**src/rtl/serial_pkg.sv**
```systemverilog
// rtl/serial_pkg.sv - shared types and register map for the serial receiver
package serial_pkg;

   typedef enum logic [1:0] {IDLE, START, DATA, STOP} rx_state_e;

   // Register select values, compared against addr[2]
   localparam logic REG_DATA   = 1'b0;
   localparam logic REG_STATUS = 1'b1;

   localparam int ST_NONEMPTY = 0;
   localparam int ST_OVR      = 1;
   localparam int ST_FERR     = 2;
   localparam int ST_COUNT    = 4;

endpackage

```
**src/rtl/serial_rx_fifo.sv**
```systemverilog
// rtl/serial_rx_fifo.sv - synchronous byte FIFO; a push at full is dropped unless a pop coincides
module serial_rx_fifo #(
   parameter  int DEPTH = 16,
   localparam int AW    = $clog2(DEPTH)
) (
   input  logic          clock,
   input  logic          reset,
   input  logic          push,
   input  logic          pop,
   input  logic [7:0]    din,
   output logic [7:0]    head,
   output logic [AW:0]   count,
   output logic          full,
   output logic          empty
);

   logic [7:0]    mem [DEPTH];
   logic [AW-1:0] wr_ptr;
   logic [AW-1:0] rd_ptr;
   logic          do_push;
   logic          do_pop;

   assign empty   = (count == '0);
   assign full    = (count == (AW+1)'(DEPTH));
   assign do_pop  = pop & ~empty;
   assign do_push = push & (~full | do_pop);
   assign head    = mem[rd_ptr];

   always_ff @(posedge clock) begin
      if (do_push) mem[wr_ptr] <= din;
   end

   always_ff @(posedge clock or posedge reset) begin
      if (reset) begin
         wr_ptr <= '0;
         rd_ptr <= '0;
         count  <= '0;
      end else begin
         if (do_push) wr_ptr <= wr_ptr + 1'b1;
         if (do_pop)  rd_ptr <= rd_ptr + 1'b1;
         count <= count + (AW+1)'(do_push) - (AW+1)'(do_pop);
      end
   end

endmodule

```
**src/rtl/serial_rx.sv**
```systemverilog
// rtl/serial_rx.sv - 8N1 UART receiver with receive FIFO and DATA/STATUS read registers
module serial_rx
   import serial_pkg::*;
#(
   parameter int CLK_FREQ   = 50_000_000,
   parameter int BAUD       = 115_200,
   parameter int FIFO_DEPTH = 16
) (
   input  logic        clock,
   input  logic        reset,
   input  logic        rx,
   input  logic        sel,
   input  logic        re,
   input  logic [31:0] addr,
   output logic [31:0] dout,
   output logic        irq
);

   localparam int DIV = CLK_FREQ / BAUD;
   localparam int CW  = $clog2(DIV);
   localparam int AW  = $clog2(FIFO_DEPTH);
   localparam logic [CW-1:0] HALF_BIT = CW'(DIV / 2 - 1);
   localparam logic [CW-1:0] BIT_END  = CW'(DIV - 1);

   logic          rx_m, rx_s, rx_p, start_edge;
   rx_state_e     state, state_n;
   logic [CW-1:0] cnt, cnt_n;
   logic [2:0]    bit_idx, bit_n;
   logic [7:0]    shreg, shreg_n;
   logic          push, ferr_set, pop, rd_status;
   logic          ovr, ferr, nonempty;
   logic [7:0]    fifo_head;
   logic [AW:0]   fifo_count;
   logic          fifo_full, fifo_empty;
   logic [31:0]   count_w;
   logic [3:0]    count_sat;
   logic          unused_addr;

   assign unused_addr = ^{addr[31:3], addr[1:0]};

   always_ff @(posedge clock or posedge reset) begin
      if (reset) begin
         rx_m <= 1'b1;
         rx_s <= 1'b1;
         rx_p <= 1'b1;
      end else begin
         rx_m <= rx;
         rx_s <= rx_m;
         rx_p <= rx_s;
      end
   end

   // A held-low line gives no edge, so a break cannot retrigger the frame FSM
   assign start_edge = rx_p & ~rx_s;

   always_ff @(posedge clock or posedge reset) begin
      if (reset) begin
         state   <= IDLE;
         cnt     <= '0;
         bit_idx <= '0;
         shreg   <= '0;
      end else begin
         state   <= state_n;
         cnt     <= cnt_n;
         bit_idx <= bit_n;
         shreg   <= shreg_n;
      end
   end

   always_comb begin
      state_n  = state;
      cnt_n    = cnt - 1'b1;
      bit_n    = bit_idx;
      shreg_n  = shreg;
      push     = 1'b0;
      ferr_set = 1'b0;
      case (state)
         IDLE: begin
            cnt_n = cnt;
            if (start_edge) begin
               state_n = START;
               cnt_n   = HALF_BIT;
            end
         end
         START: if (cnt == '0) begin
            if (!rx_s) begin
               state_n = DATA;
               cnt_n   = BIT_END;
               bit_n   = '0;
            end else begin
               state_n = IDLE;
               cnt_n   = '0;
            end
         end
         DATA: if (cnt == '0) begin
            shreg_n = {rx_s, shreg[7:1]};
            cnt_n   = BIT_END;
            bit_n   = bit_idx + 3'd1;
            if (bit_idx == 3'd7) state_n = STOP;
         end
         STOP: if (cnt == '0) begin
            state_n  = IDLE;
            cnt_n    = '0;
            push     = rx_s;
            ferr_set = ~rx_s;
         end
         default: state_n = IDLE;
      endcase
   end

   serial_rx_fifo #(.DEPTH(FIFO_DEPTH)) u_fifo (
      .clock (clock),
      .reset (reset),
      .push  (push),
      .pop   (pop),
      .din   (shreg),
      .head  (fifo_head),
      .count (fifo_count),
      .full  (fifo_full),
      .empty (fifo_empty)
   );

   assign nonempty  = ~fifo_empty;
   assign irq       = nonempty;
   assign pop       = sel & re & (addr[2] == REG_DATA) & nonempty;
   assign rd_status = sel & re & (addr[2] == REG_STATUS);
   assign count_w   = 32'(fifo_count);
   assign count_sat = (count_w > 32'd15) ? 4'hF : count_w[3:0];

   // Setting an error flag wins over a clearing STATUS read in the same cycle
   always_ff @(posedge clock or posedge reset) begin
      if (reset) begin
         ovr  <= 1'b0;
         ferr <= 1'b0;
      end else begin
         if (push && fifo_full && !pop) ovr <= 1'b1;
         else if (rd_status)            ovr <= 1'b0;
         if (ferr_set)       ferr <= 1'b1;
         else if (rd_status) ferr <= 1'b0;
      end
   end

   always_comb begin
      dout = '0;
      if (sel) begin
         if (addr[2] == REG_STATUS) begin
            dout[ST_NONEMPTY]     = nonempty;
            dout[ST_OVR]          = ovr;
            dout[ST_FERR]         = ferr;
            dout[ST_COUNT +: 4]   = count_sat;
         end else if (nonempty) begin
            dout[8:0] = {1'b1, fifo_head};
         end
      end
   end

endmodule

```
**config.mk**
```make
export PLATFORM = ihp-sg13g2
export DESIGN_NAME = serial_rx
export DESIGN_NICKNAME = d
export VERILOG_FILES = /design/src/rtl/serial_pkg.sv /design/src/rtl/serial_rx_fifo.sv /design/src/rtl/serial_rx.sv
export SDC_FILE = /design/constraint.sdc
export NUM_CORES = 1
export LEC_CHECK = 0
export BUFFER_PORTS_ARGS = -buffer_cell sg13g2_buf_4
export CAP_MARGIN = 20
export CORE_ASPECT_RATIO = 0.8
export CORE_MARGIN = 25
export CORE_UTILIZATION = 53
export DETAILED_ROUTE_END_ITERATION = 8
export HOLD_SLACK_MARGIN = 0.03
export PLACE_DENSITY = 0.77
export SLEW_MARGIN = 30
export SYNTH_ARGS = -nofsm -noshare
export SYNTH_HDL_FRONTEND = slang
export SYNTH_SLANG_ARGS = --single-unit
```
**constraint.sdc**
```tcl
create_clock -name clock -period 1.4 [get_ports clock]
set_input_delay 0.28 -clock clock [delete_from_list [all_inputs] [get_ports clock]]
set_output_delay 0.28 -clock clock [all_outputs]
set_load 0.01 [all_outputs]
```
# Yosys cells after proc, flatten, opt, wreduce, memory -nomap -nowiden
# Memories as Yosys holds them, arrays and structs flattened.
# Index checks and enable logic that the tools add are counted.
totals:
  register_bits: 40
  ramBits: 128
  inputBits: 37
  out_inout_bits: 33
  wordCells: 88
  n_memories: 1
memory_table:
  columns: ["name", "words", "width", "rd", "rd_ports_with_merged_regs", "wr", "line", "source"]
  rows:
  - ["u_fifo.mem", 16, 8, 1, 0, 1, "serial_rx_fifo.sv:17", "logic [7:0] mem [DEPTH];"]
classes:
  add_sub_neg: 6
  order_cmp: 1
  n_eq_ne: 11
  n_mux: 33
  bitwise: 12
  reduce_logical: 12
ops:
  columns: ["op", "n"]
  rows:
  - ["2-to-1 mux 9 bit", 7]
  - ["case mux 9 bit (4 select lines)", 1]
  - ["2-to-1 mux 2 bit", 6]
  - ["2-to-1 mux 3 bit", 4]
  - ["inequality test 2 bit (second input constant)", 6]
  - ["2-to-1 mux 1 bit", 11]
  - ["zero test 9 bit", 1]
  - ["subtractor 9 x 1 -> 9 bit (second input constant)", 1]
  - ["adder 4 x 1 -> 4 bit (second input constant)", 2]
  - ["2-to-1 mux 4 bit", 2]
  - ["case mux 2 bit (4 select lines)", 1]
  - ["bitwise AND 1 bit", 7]
  - ["case mux 3 bit (2 select lines)", 1]
  - ["nonzero test 2 bit", 3]
  - ["adder 5 x 1 -> 5 bit", 1]
  - ["equality test 5 bit (second input constant)", 1]
  - ["> comparator 5 x 4 -> 1 bit (second input constant)", 1]
  - ["zero test 5 bit", 1]
  - ["AND reduction 5 bit", 1]
  - ["subtractor 5 x 1 -> 5 bit", 1]
  - ["equality test 2 bit (second input constant)", 2]
  - ["inverter 1 bit", 4]
  - ["AND reduction 4 bit", 1]
  - ["adder 3 x 1 -> 3 bit (second input constant)", 1]
  - ["other kinds (7)", 8]

# Logic depth before layout (Yosys ltp)
# Gate-level depths: netlist of run 1.
depth:
  word_depth: 8
  mapped_depth: 9
  depth_no_buf: 5

# Hierarchy
# Synthesis of run 1 repeated with hierarchy kept, for this count alone.
hier_totals:
  cells_unflattened: 682
  area_unflattened_um2: 15743.2
modules_own_cells:
  columns: ["module", "instances", "cells_per_inst", "area_each_um2", "seq_area_each_um2"]
  rows:
  - ["serial_rx_fifo", 1, 493, 12795.0, 6907.4]
  - ["serial_rx", 1, 189, 2948.2, 1322.7]

# Least setup slack after synthesis of run 1
# No wires, ideal clock.
synth_path:
  kind: "reg-to-output"
  from: "register u_fifo.rd_ptr[1]"
  to: "output port dout[7]"
  arrival_ns: 1.193
  setup_slack_ns: -0.073
  path_stages_with_launch: 6
  n_path_buf: 2
  cell_sequence: "dfrbpq_1 > buf_2 > buf_1 > mux4_1 > mux4_1 > a21o_1"
synth_between:
  elab_chain_cells: 4
synth_lines:
  columns: ["item", "line", "source"]
  rows:
  - ["from (decl)", "serial_rx_fifo.sv:19", "logic [AW-1:0] rd_ptr;"]
  - ["from (signal assigned)", "serial_rx_fifo.sv:40", "if (do_pop) rd_ptr <= rd_ptr + 1'b1;"]
  - ["memory read (16 x 8 bit)", null, null]
  - ["2-to-1 mux 9 bit", "serial_rx.sv:151", "end else if (nonempty) begin"]
  - ["2-to-1 mux 4 bit", "serial_rx.sv:146", "if (addr[2] == REG_STATUS) begin"]
  - ["2-to-1 mux 9 bit", "serial_rx.sv:145", "if (sel) begin"]
  - ["to (decl)", "serial_rx.sv:15", "output logic [31:0] dout,"]
# No other way between the ends.

# Final worst setup path of run 1
layout_path:
  from: "register u_fifo.rd_ptr[1]"
  to: "output port dout[2]"
layout_between:
  elab_chain_cells: 4
layout_lines:
  columns: ["item", "line"]
  rows:
  - ["memory read (16 x 8 bit)", null]
  - ["2-to-1 mux 9 bit", "serial_rx.sv:151"]
  - ["2-to-1 mux 3 bit", "serial_rx.sv:146"]
  - ["2-to-1 mux 9 bit", "serial_rx.sv:145"]
# No other way between the ends.

==> results of run 1 <==
[critical path, cell delays in order, from the launching register on]
cell      delay (ns)
dfrbpq_2        0.22
buf_16          0.10
buf_8           0.09
mux4_1          0.25
mux4_1          0.21
a22oi_1         0.09
inv_1           0.05
buf_4           0.08
[power groups by stage]
stage	registers [W]	logic, W	clock network (W)
after global routing	0.00700	0.00306	0.00523
after detailed placement	0.00702	0.00264	0
after CTS	0.00698	0.00281	0.00500
final	0.00698	0.00291	0.00498
after global placement	0.00701	0.00259	0
after floorplan	0.00698	0.00201	0
[placed cells by master (no fill, tap or decap), types with 10 or more instances in the layout]
cell        n
mux2_1    140
dfrbpq_1  163
nor2_1     15
xnor2_1    10
tiehi     128
buf_1      57
inv_1      18
o21ai_1    16
mux4_1     38
buf_2      23
nor2b_1    11
nand2_1    18
tielo      23
buf_4      32
nand4_1    14
buf_16     21
buf_8      48
a21oi_1    18
nand2_2    10
[final timing paths]
kind / endpoint / slack [ns]
max: dout[2] / -0.35
min: ovr / 0.19
max reg2reg: u_fifo.mem[7][5] / -0.07
min reg2reg: rx_s / 0.20
max in group asynchronous: shreg[1] / 0.80
min in group asynchronous: state[0] / 0.35
[timing repair]
item                                   CTS  global route
setup buffers                            6             9
endpoints found under the hold margin    1             0
gates resized for setup                 21            32
pin swaps                                4             5
hold buffers                             1             0
setup endpoints to repair              116           144
[cell families after synthesis]
family	count (synthesis)	share of synthesized area
xor gates and xnor gates	11	0.0108
other	2	0.000985
AOI/OAI and AO/OA	49	0.0329
DFF	168	0.559
buffers and inverters	96	0.0515
and+or+nand+nor	118	0.0743
muxes	178	0.271
[metal layers]
metal   vias up  wire length [um]
Metal1     2747                 -
Metal2     2438             14000
Metal3      129             11900
Metal4        2               705
Metal5        -                26
[per-stage QoR]
stage	setup WS [ns]	total power [W]	TNS, ns	std cells
floorplan	-0.00257	0.00898	-0.00257	771
global placement	-0.0462	0.00960	-0.503	806
detailed placement	-0.0576	0.00966	-1.43	806
CTS	-0.393	0.0148	-2.84	870
global route	-0.434	0.0153	-10.73	875
finish	-0.345	0.0149	-3.64	875
[flip-flops by register name (all words and copies together), names as in the netlist]
register,count
rx_m,1
u_fifo.rd_ptr,4
u_fifo.wr_ptr,4
u_fifo.count,5
bit_idx,3
u_fifo.mem,128
rx_p,1
rx_s,1
ferr,1
ovr,1
shreg,8
cnt,9
state,2
[final cells by class]
class                      count  area, sq um  share of cell area
sequential                   168         8240               0.448
multi-input combinational    356         5790               0.314
inverter                      10         54.4             0.00296
clock inverter                 8         43.5             0.00237
tie                          151         1100              0.0595
timing repair buffer         133         1680              0.0915
clock buffer                  49         1500              0.0817
==> impl_metrics.env, run 1 <==
export IMPL_nets=906
export IMPL_synth_avg_cell_area_sq_um=23.7
export IMPL_p_int_w=0.0121
export IMPL_cap_viol_max_count=0
export IMPL_yosysMostFrequentCell="dfrbpq_1"
export IMPL_relSlewSlack=0.855
export IMPL_startpoint_type="register"
export IMPL_sequentialPowerShare=0.470
export IMPL_min_path_cells=3
export IMPL_tightest_slew_ns=0.365
export IMPL_synth_top_area_cell="dfrbpq_1"
export IMPL_fillers=1141
export IMPL_rsz0062_at_grt="true"
export IMPL_grt_usage=0.0777
export IMPL_first_pass_iters=5
export IMPL_r2r_cells=7
export IMPL_port_buffers=15
export IMPL_grt_max_degree=17
export IMPL_n_tap_cell=0
export IMPL_syn_cell_area_sq_mm=0.0147
export IMPL_finClkSkew_ns=0.00806
export IMPL_drtIter0Drc=358
export IMPL_pwr_share_clk=0.335
export IMPL_period_minus_slack_ns=1.75
export IMPL_place_area_sq_mm=0.0164
export IMPL_rr_startpoint="cnt[3]"
export IMPL_min_path_type="input pin to register"
export IMPL_busiest_layer="Metal2"
export IMPL_path_max_fanout=7
export IMPL_power_density_mw_per_mm2=807
export IMPL_min_delay_start="re"
export IMPL_clock_path_buffers=3
export IMPL_fmax_mhz=573
export IMPL_switching_power_w=0.00274
export IMPL_place_gp_congestion=0.503
export IMPL_worstSetupEndpointType="primary output"
export IMPL_critPathArrivalTime_ns=1.47
export IMPL_hold_violations=0
export IMPL_synthDistinctLibCells=33
export IMPL_die_width_um=236
export IMPL_final_util=0.672
export IMPL_die_height_um=199
export IMPL_metal2_usage=0.190
export IMPL_grt_pass1_wl_um=41600
export IMPL_slew_viol_final=0
export IMPL_via_per_inst=6.08
export IMPL_leakagePower_nw=718
export IMPL_setup_worst_path_class="register to primary output"
export IMPL_core_area_sq_mm=0.0274
export IMPL_period_share=1.25
export IMPL_ys_flop_type="dfrbpq_1"
export IMPL_ys_seq_area_frac=0.559
export IMPL_gr_usage_metal4=0
export IMPL_dpl_hpwl_um=19600
export IMPL_diodes=0
export IMPL_synth_top_area_frac=0.559
export IMPL_setup_violations=62
export IMPL_drive_gt1_frac=0.170
export IMPL_start_util=0.538
export IMPL_row_count=39
export IMPL_globalRoute_totalOverflow=0
export IMPL_antenna_found_initial=0
export IMPL_insertion_delay_ns=0.37
export IMPL_cts_root_buf="buf_8"
export IMPL_vias=5316
export IMPL_wl_um=26600
export IMPL_outcome="complete, but fails checks"
export IMPL_path_clk_slew_ns=0.03
export IMPL_num_io_pins=70
export IMPL_numCtsBuffers=49
export IMPL_fin_hold_ws_ns=0.187
export IMPL_synth_area_leaders="dfrbpq_1 (56%), mux2_1 (17%), mux4_1 (9.8%), buf_1 (3.0%), nand2_1 (1.4%)"
export IMPL_syn_to_final_growth_pct=25.0
export IMPL_synthCells=622
export IMPL_failed_checks="max-fanout violations, negative setup slack"
export IMPL_wl_per_cell_um=30.4
export IMPL_detail_route_antenna_nets=0
export IMPL_cts_tree="done"
export IMPL_vdd_drop_max_v=0.00952
export IMPL_drv_fanout=1
export IMPL_pwr_share_comb=0.196
export IMPL_dieArea_sq_mm=0.0471
export IMPL_layout_setup_ws_ns=-0.345
export IMPL_cp_required_ns=1.12
export IMPL_grt_pass1_vias=5763
export IMPL_ys_ff_latch=168
export IMPL_metal3_usage=0.127
export IMPL_swShare=0.184
export IMPL_synthTopCellsByCount="dfrbpq_1 (168), mux2_1 (140), buf_1 (60)"
export IMPL_synth_warning_count=1
export IMPL_cp_startpoint="u_fifo.rd_ptr[1]"
export IMPL_final_area_sq_mm=0.0184
export IMPL_clock_sinks=168
export IMPL_h_tree_depth=5
export IMPL_drc=0
Power figures use the tool's default switching activity.
==> run 2: changes to the inputs <==
--- a/config.mk
+++ b/config.mk
@@ -5,7 +5,7 @@
 export SDC_FILE = /design/constraint.sdc
 export NUM_CORES = 1
 export LEC_CHECK = 0
-export BUFFER_PORTS_ARGS = -buffer_cell sg13g2_buf_4
+export BUFFER_PORTS_ARGS = -buffer_cell sg13g2_buf_2
 export CAP_MARGIN = 20
 export CORE_ASPECT_RATIO = 0.8
 export CORE_MARGIN = 25
==> run 2 against run 1 <==
  * Clock-buffer cell count unchanged
  * Sequential cell count did not move
  * Clock power is essentially flat
  * Final cell count rose by 0.11%
  * The run still ends with max-fanout violations, negative setup slack unresolved
  * Routed wire length up 0.24%
  * Setup slack improved by 0.0073 ns
  * Clock skew up 0.0014 ns
  * Largest power group unchanged
  * Register-to-register slack lost 0.06 ns
==> impl_metrics.env, run 2 (synthesis gave the netlist of run 1 again) <==
export IMPL_core_area_sq_mm=0.0274
export IMPL_wl_metal4_um=701
export IMPL_dp_cells=805
export IMPL_place_gp_congestion=0.500
export IMPL_die_height_um=199
export IMPL_place_area_sq_mm=0.0164
export IMPL_critPathSlowestCell="mux4_1"
export IMPL_antenna_found_initial=0
export IMPL_dr_wl_metal3_um=11700
export IMPL_cts_root_buf="buf_8"
export IMPL_drc=0
export IMPL_die_width_um=236
export IMPL_detail_route_antenna_nets=0
export IMPL_grt_pass1_wl_um=40700
export IMPL_min_path_type="register to register"
export IMPL_nets=907
export IMPL_layout_cells_non_filler=876
export IMPL_grt_pass1_vias=5712
export IMPL_insertion_delay_ns=0.37
export IMPL_drv_fanout=1
export IMPL_path_max_fanout=4
export IMPL_period_minus_slack_ns=1.74
export IMPL_start_util=0.538
export IMPL_period_share=1.24
export IMPL_final_common_cell="dfrbpq_1"
export IMPL_cts_tree="done"
export IMPL_largest_reg_flops=128
export IMPL_h_tree_depth=5
export IMPL_critPathArrivalTime_ns=1.46
export IMPL_first_pass_iters=4
export IMPL_gr_usage_metal4=0.00103
export IMPL_clock_path_buffers=3
export IMPL_num_io_pins=70
export IMPL_wl_metal2_um=14300
export IMPL_dp_slack_ns=-0.150
export IMPL_cap_viol_max_count=0
export IMPL_wl_per_cell_um=30.5
export IMPL_busiest_layer="Metal2"
export IMPL_leakagePower_nw=719
export IMPL_cp_top_family="buffers and inverters"
export IMPL_dpl_hpwl_um=19300
export IMPL_vias=5342
export IMPL_globalRoute_totalOverflow=0
export IMPL_rsz0062_at_grt="true"
export IMPL_critPathBufInv=4
export IMPL_drtIter0Drc=299
export IMPL_layout_common_cells="dfrbpq_1 (167), mux2_1 (140), tiehi (128), buf_1 (67), buf_8 (53)"
export IMPL_metal3_usage=0.120
export IMPL_wl_um=26700
export IMPL_startpoint_type="register"
export IMPL_fmax_mhz=575
export IMPL_crit_chain="buf_8 > buf_1 > buf_8 > mux4_1 > a221oi_1 > a21oi_2 > buf_2"
export IMPL_largestRegisters="u_fifo.mem (128), cnt (9), shreg (8)"
export IMPL_power_density_mw_per_mm2=807
export IMPL_grt_usage=0.0759
export IMPL_diodes=0
export IMPL_failed_checks="max-fanout violations, negative setup slack"
export IMPL_port_buffers=15
export IMPL_grt_max_degree=17
export IMPL_drive_gt1_frac=0.153
export IMPL_relSlewSlack=0.876
export IMPL_numCtsBuffers=49
export IMPL_finClkSkew_ns=0.00948
export IMPL_worstSetupEndpointType="primary output"
export IMPL_final_area_sq_mm=0.0183
export IMPL_largest_register="u_fifo.mem"
export IMPL_metal2_usage=0.190
export IMPL_critPathMaxStageDelay_ns=0.23
export IMPL_outcome="complete, but fails checks"
export IMPL_setup_violations=136
export IMPL_via_per_inst=6.10
export IMPL_path_clk_slew_ns=0.03
export IMPL_tightest_slew_ns=0.311
export IMPL_setup_worst_path_class="register to primary output"
export IMPL_slew_viol_final=0
export IMPL_syn_to_final_growth_pct=24.5
export IMPL_row_count=39
export IMPL_cp_required_ns=1.12
export IMPL_hold_violations=0
export IMPL_dieArea_sq_mm=0.0471
export IMPL_vdd_drop_max_v=0.0288
export IMPL_path_common_cell="buf_8"
export IMPL_clock_sinks=168
export IMPL_n_tap_cell=0
export IMPL_layout_setup_ws_ns=-0.338
[run 2: cell types whose count changed in the layout (fill, tap and decap cells not counted), moves of 4 or more]
cell      previous run  this run
buf_4               32        15
buf_2               23        27
dfrbpq_1           163       167
buf_1               57        67
buf_8               48        53
dfrbpq_2             5         1
[run 2: report_power, final]
group / internal [W] / total, W / switching (W)
combinational: 0.00186 / 0.00288 / 0.00102
clock: 0.00340 / 0.00496 / 0.00155
sequential: 0.00684 / 0.00696 / 0.000124
total: 0.0121 / 0.0148 / 0.00270
[run 2: cell type report]
| cell class | count | area [sq um] |
|---|---|---|
| Inverter | 10 | 54.4 |
| Sequential cell | 168 | 8230 |
| Tie cell | 151 | 1100 |
| Clock buffer | 49 | 1500 |
| Fill cell | 1139 | 9050 |
| Clock inverter | 8 | 43.5 |
| Timing Repair Buffer | 134 | 1620 |
| Multi-Input combinational cell | 356 | 5780 |
[run 2: layer usage]
layer	vias up	part of all wire
Metal1	2740	-
Metal2	2475	0.54
Metal5	-	0.00094
Metal4	2	0.026
Metal3	125	0.44
[run 2: metrics by stage]
stage	hold slack [ns]	TNS, ns	utilization	power, W
6_report	0.199	-9.21	0.669	0.0148
3_5_place_dp	0.188	-4.02	0.599	0.00965
4_1_cts	0.168	-3.53	0.664	0.0148
5_1_grt	0.178	-17.63	0.669	0.0152
2_1_floorplan	0.184	-0.00257	-	0.00898
3_3_place_gp	0.188	-1.82	0.599	0.00960
[run 2: worst paths after layout]
check                                 start           endpoint  slack (ns)  cells past startpoint
max                        u_fifo.rd_ptr[1]            dout[0]       -0.34                      7
min                                    rx_m               rx_s        0.20                      0
max reg2reg                            rx_s  u_fifo.mem[11][5]       -0.13                      8
min reg2reg                            rx_m               rx_s        0.20                      0
max in group asynchronous             reset   u_fifo.rd_ptr[2]        0.79                      4
min in group asynchronous             reset         bit_idx[1]        0.24                      2
[run 2: timing repair]
item | CTS | global route
endpoints found under the setup margin | 138 | 140
endpoints found under the hold margin | 1 | 0
gates resized for setup | 27 | 15
pin swaps | 9 | 7
hold buffers | 1 | 0
setup buffers | 6 | 8
==> run 3: changes to the inputs <==
--- a/config.mk
+++ b/config.mk
@@ -5,14 +5,15 @@
 export SDC_FILE = /design/constraint.sdc
 export NUM_CORES = 1
 export LEC_CHECK = 0
+export ABC_AREA = 1
 export BUFFER_PORTS_ARGS = -buffer_cell sg13g2_buf_2
 export CAP_MARGIN = 20
 export CORE_ASPECT_RATIO = 0.8
 export CORE_MARGIN = 25
-export CORE_UTILIZATION = 53
+export CORE_UTILIZATION = 54
 export DETAILED_ROUTE_END_ITERATION = 8
 export HOLD_SLACK_MARGIN = 0.03
-export PLACE_DENSITY = 0.77
+export PLACE_DENSITY = 0.79
 export SLEW_MARGIN = 30
 export SYNTH_ARGS = -nofsm -noshare
 export SYNTH_HDL_FRONTEND = slang
==> run 3 against run 2 <==
  * The run still ends with max-fanout violations, negative setup slack unresolved
  * Setup slack worse by 0.073 ns
  * Non-clock buffer count rose by 94
  * Clock power up 1%
  * Clock skew is 0.010 ns higher
  * Hold slack got worse by 0.012 ns
  * Clock-buffer cell count increased by 1
  * First-iteration DRC count grew 130%
  * Routed wire length grew 29%
  * Total power rose by 8.0%
  * Critical endpoint is now dout[2]
  * Global-route usage up 1.8 points
  * Area after synthesis increased by 1.0%
  * Synthesized cell count grew 51%
==> impl_metrics.env, run 3 <==
export IMPL_outcome="complete, but fails checks"
export IMPL_failed_checks="max-fanout violations, negative setup slack"
export IMPL_pwr_share_clk=0.313
export IMPL_drv_fanout=1
export IMPL_dp_cells=1192
export IMPL_dieArea_sq_mm=0.0468
export IMPL_final_common_cell="dfrbpq_1"
export IMPL_syn_cell_area_sq_mm=0.0149
export IMPL_n_tap_cell=0
export IMPL_setup_violations=160
export IMPL_via_per_inst=5.93
export IMPL_port_buffers=15
export IMPL_rr_startpoint="cnt[1]"
export IMPL_layout_cells_non_filler=1287
export IMPL_syn_to_final_growth_pct=35.6
export IMPL_cp_required_ns=1.12
export IMPL_synth_top_area_cell="dfrbpq_1"
export IMPL_rsz0062_at_grt="true"
export IMPL_power_density_mw_per_mm2=792
export IMPL_nets=1317
export IMPL_diodes=0
export IMPL_crit_chain="buf_2 > buf_8 > nand2b_1 > nand3_1 > nand3_1 > a21oi_1 > nor3_2 > a21o_1 > buf_2"
export IMPL_largest_register="u_fifo.mem"
export IMPL_cp_startpoint="u_fifo.rd_ptr[0]"
export IMPL_tightest_slew_ns=0.341
export IMPL_h_tree_depth=5
export IMPL_gr_usage_metal4=0.00937
export IMPL_wl_per_cell_um=26.8
export IMPL_die_height_um=198
export IMPL_wl_metal4_um=2440
export IMPL_dp_slack_ns=-0.202
export IMPL_first_pass_iters=5
export IMPL_row_count=38
export IMPL_metal3_usage=0.143
export IMPL_dpl_hpwl_um=22300
export IMPL_cap_viol_max_count=0
export IMPL_numCtsBuffers=49
export IMPL_ys_ff_latch=168
export IMPL_start_util=0.561
export IMPL_largestRegisters="u_fifo.mem (128), cnt (9), shreg (8)"
export IMPL_synth_area_leaders="dfrbpq_1 (55%), o21ai_1 (9.9%), nand2_1 (9.1%), nand3_1 (5.3%), nand2b_1 (3.8%)"
export IMPL_period_minus_slack_ns=1.81
export IMPL_critPathSlowestCell="dfrbpq_2"
export IMPL_grt_usage=0.0937
export IMPL_drc=0
export IMPL_path_max_fanout=8
export IMPL_slew_viol_final=0
export IMPL_fmax_mhz=552
export IMPL_synth_avg_cell_area_sq_um=15.8
export IMPL_leakagePower_nw=581
export IMPL_grt_pass1_vias=7613
export IMPL_synth_top_area_frac=0.553
export IMPL_grt_pass1_wl_um=50700
export IMPL_critPathMaxStageDelay_ns=0.23
export IMPL_startpoint_type="register"
export IMPL_vias=7635
export IMPL_ys_seq_area_frac=0.553
export IMPL_setup_worst_path_class="register to primary output"
export IMPL_synthTopCellsByCount="nand2_1 (186), dfrbpq_1 (168), o21ai_1 (162)"
export IMPL_fillers=1000
export IMPL_worstSetupEndpointType="primary output"
export IMPL_clock_path_buffers=3
export IMPL_grt_max_degree=17
export IMPL_core_area_sq_mm=0.0265
export IMPL_path_clk_slew_ns=0.03
export IMPL_cts_tree="done"
export IMPL_critPathArrivalTime_ns=1.53
export IMPL_metal2_usage=0.232
export IMPL_drtIter0Drc=690
export IMPL_period_share=1.29
export IMPL_die_width_um=236
export IMPL_cts_root_buf="buf_8"
export IMPL_insertion_delay_ns=0.39
export IMPL_ys_flop_type="dfrbpq_1"
export IMPL_wl_um=34400
export IMPL_num_io_pins=70
export IMPL_synthDistinctLibCells=26
export IMPL_layout_common_cells="dfrbpq_1 (163), o21ai_1 (162), tiehi (128), nand2_1 (121), buf_8 (98)"
export IMPL_p_int_w=0.0119
export IMPL_globalRoute_totalOverflow=0
export IMPL_pwr_share_comb=0.242
export IMPL_cp_top_family="simple AND/OR/NAND/NOR gates"
export IMPL_yosysMostFrequentCell="nand2_1"
export IMPL_min_path_type="input pin to asynchronous set/reset pin"
export IMPL_place_gp_congestion=0.516
export IMPL_wl_metal2_um=17800
export IMPL_vdd_drop_max_v=0.0141
export IMPL_layout_setup_ws_ns=-0.411
export IMPL_switching_power_w=0.00406
export IMPL_critPathBufInv=3
export IMPL_clock_sinks=168
export IMPL_drive_gt1_frac=0.230
export IMPL_relSlewSlack=0.864
export IMPL_swShare=0.254
export IMPL_dr_wl_metal3_um=14200
export IMPL_synthCells=942
export IMPL_antenna_found_initial=0
export IMPL_largest_reg_flops=128
export IMPL_finClkSkew_ns=0.0199
export IMPL_fin_hold_ws_ns=0.187
export IMPL_detail_route_antenna_nets=0
export IMPL_synth_warning_count=1
export IMPL_hold_violations=0
export IMPL_sequentialPowerShare=0.444
export IMPL_busiest_layer="Metal2"
export IMPL_reg2reg_setup_slack_ns=-0.28
[run 3: changes by cell type after synthesis, moves of 7 or more]
cell | before | now
nand2_1 | 28 | 186
o21ai_1 | 16 | 162
mux2_1 | 140 | 0
nand3_1 | 8 | 87
nand2b_1 | 3 | 63
inv_1 | 10 | 53
mux4_1 | 38 | 0
a21oi_1 | 20 | 48
nor2b_1 | 12 | 1
nor2_1 | 17 | 27
buf_8 | 0 | 8
nand4_1 | 14 | 6
buf_1 | 60 | 53
[run 3: stage by stage]
step	util	cell area (sq um)	TNS, ns	total power (W)
after detailed placement	0.642	17100	-19.75	0.0101
after global placement	0.642	17100	-11.67	0.0100
after floorplan	-	16000	-8.09	0.00895
after global routing	0.760	20200	-50.64	0.0166
final	0.760	20200	-33.58	0.0160
after CTS	0.743	19700	-21.85	0.0156
[run 3: worst paths after layout]
check                                    to  cells after the start
max in group asynchronous            cnt[8]                      4
setup / recovery                    dout[2]                      9
min in group clock                     rx_s                      0
hold / removal                     shreg[6]                      2
hold reg to reg                        rx_s                      0
setup reg to reg           u_fifo.mem[0][1]                     13
[run 3: layout make-up]
cell class,count,area (sq um),area share
flip-flops and latches,168,8240,0.408
clock buffers,50,1510,0.0749
tie cells,151,1100,0.0543
clock inverters,8,43.5,0.00216
inverters,54,336,0.0166
repair buffers,228,3110,0.154
multi-input cells,628,5840,0.289
[run 3: power by group through the flow]
stage / registers (W) / logic, W / clock network (W)
global placement: 0.00710 / 0.00291 / 0
finish: 0.00710 / 0.00387 / 0.00501
floorplan: 0.00710 / 0.00185 / 0
CTS: 0.00708 / 0.00349 / 0.00501
detailed placement: 0.00711 / 0.00299 / 0
global route: 0.00712 / 0.00417 / 0.00527
[run 3: layer usage]
layer,share of wire,vias up
Metal5,0.00015,-
Metal4,0.071,2
Metal3,0.41,352
Metal2,0.52,3506
Metal1,-,3775
[run 3: logic make-up (layout without fill, tap and decap cells)]
family | Yosys count | count (layout) | synth area share
compound gates | 224 | 224 | 0.138
xor+xnor | 16 | 16 | 0.0156
buf+inv | 144 | 340 | 0.0794
flops | 168 | 168 | 0.553
other cells | 2 | 151 | 0.000976
simple gates | 388 | 388 | 0.212
[run 3: timing repair]
action,in CTS,in global routing
resized for setup,137,87
hold buffers,1,0
endpoints found under the setup margin,155,163
pin swaps,25,30
hold endpoints to repair,1,0
setup buffers,45,21
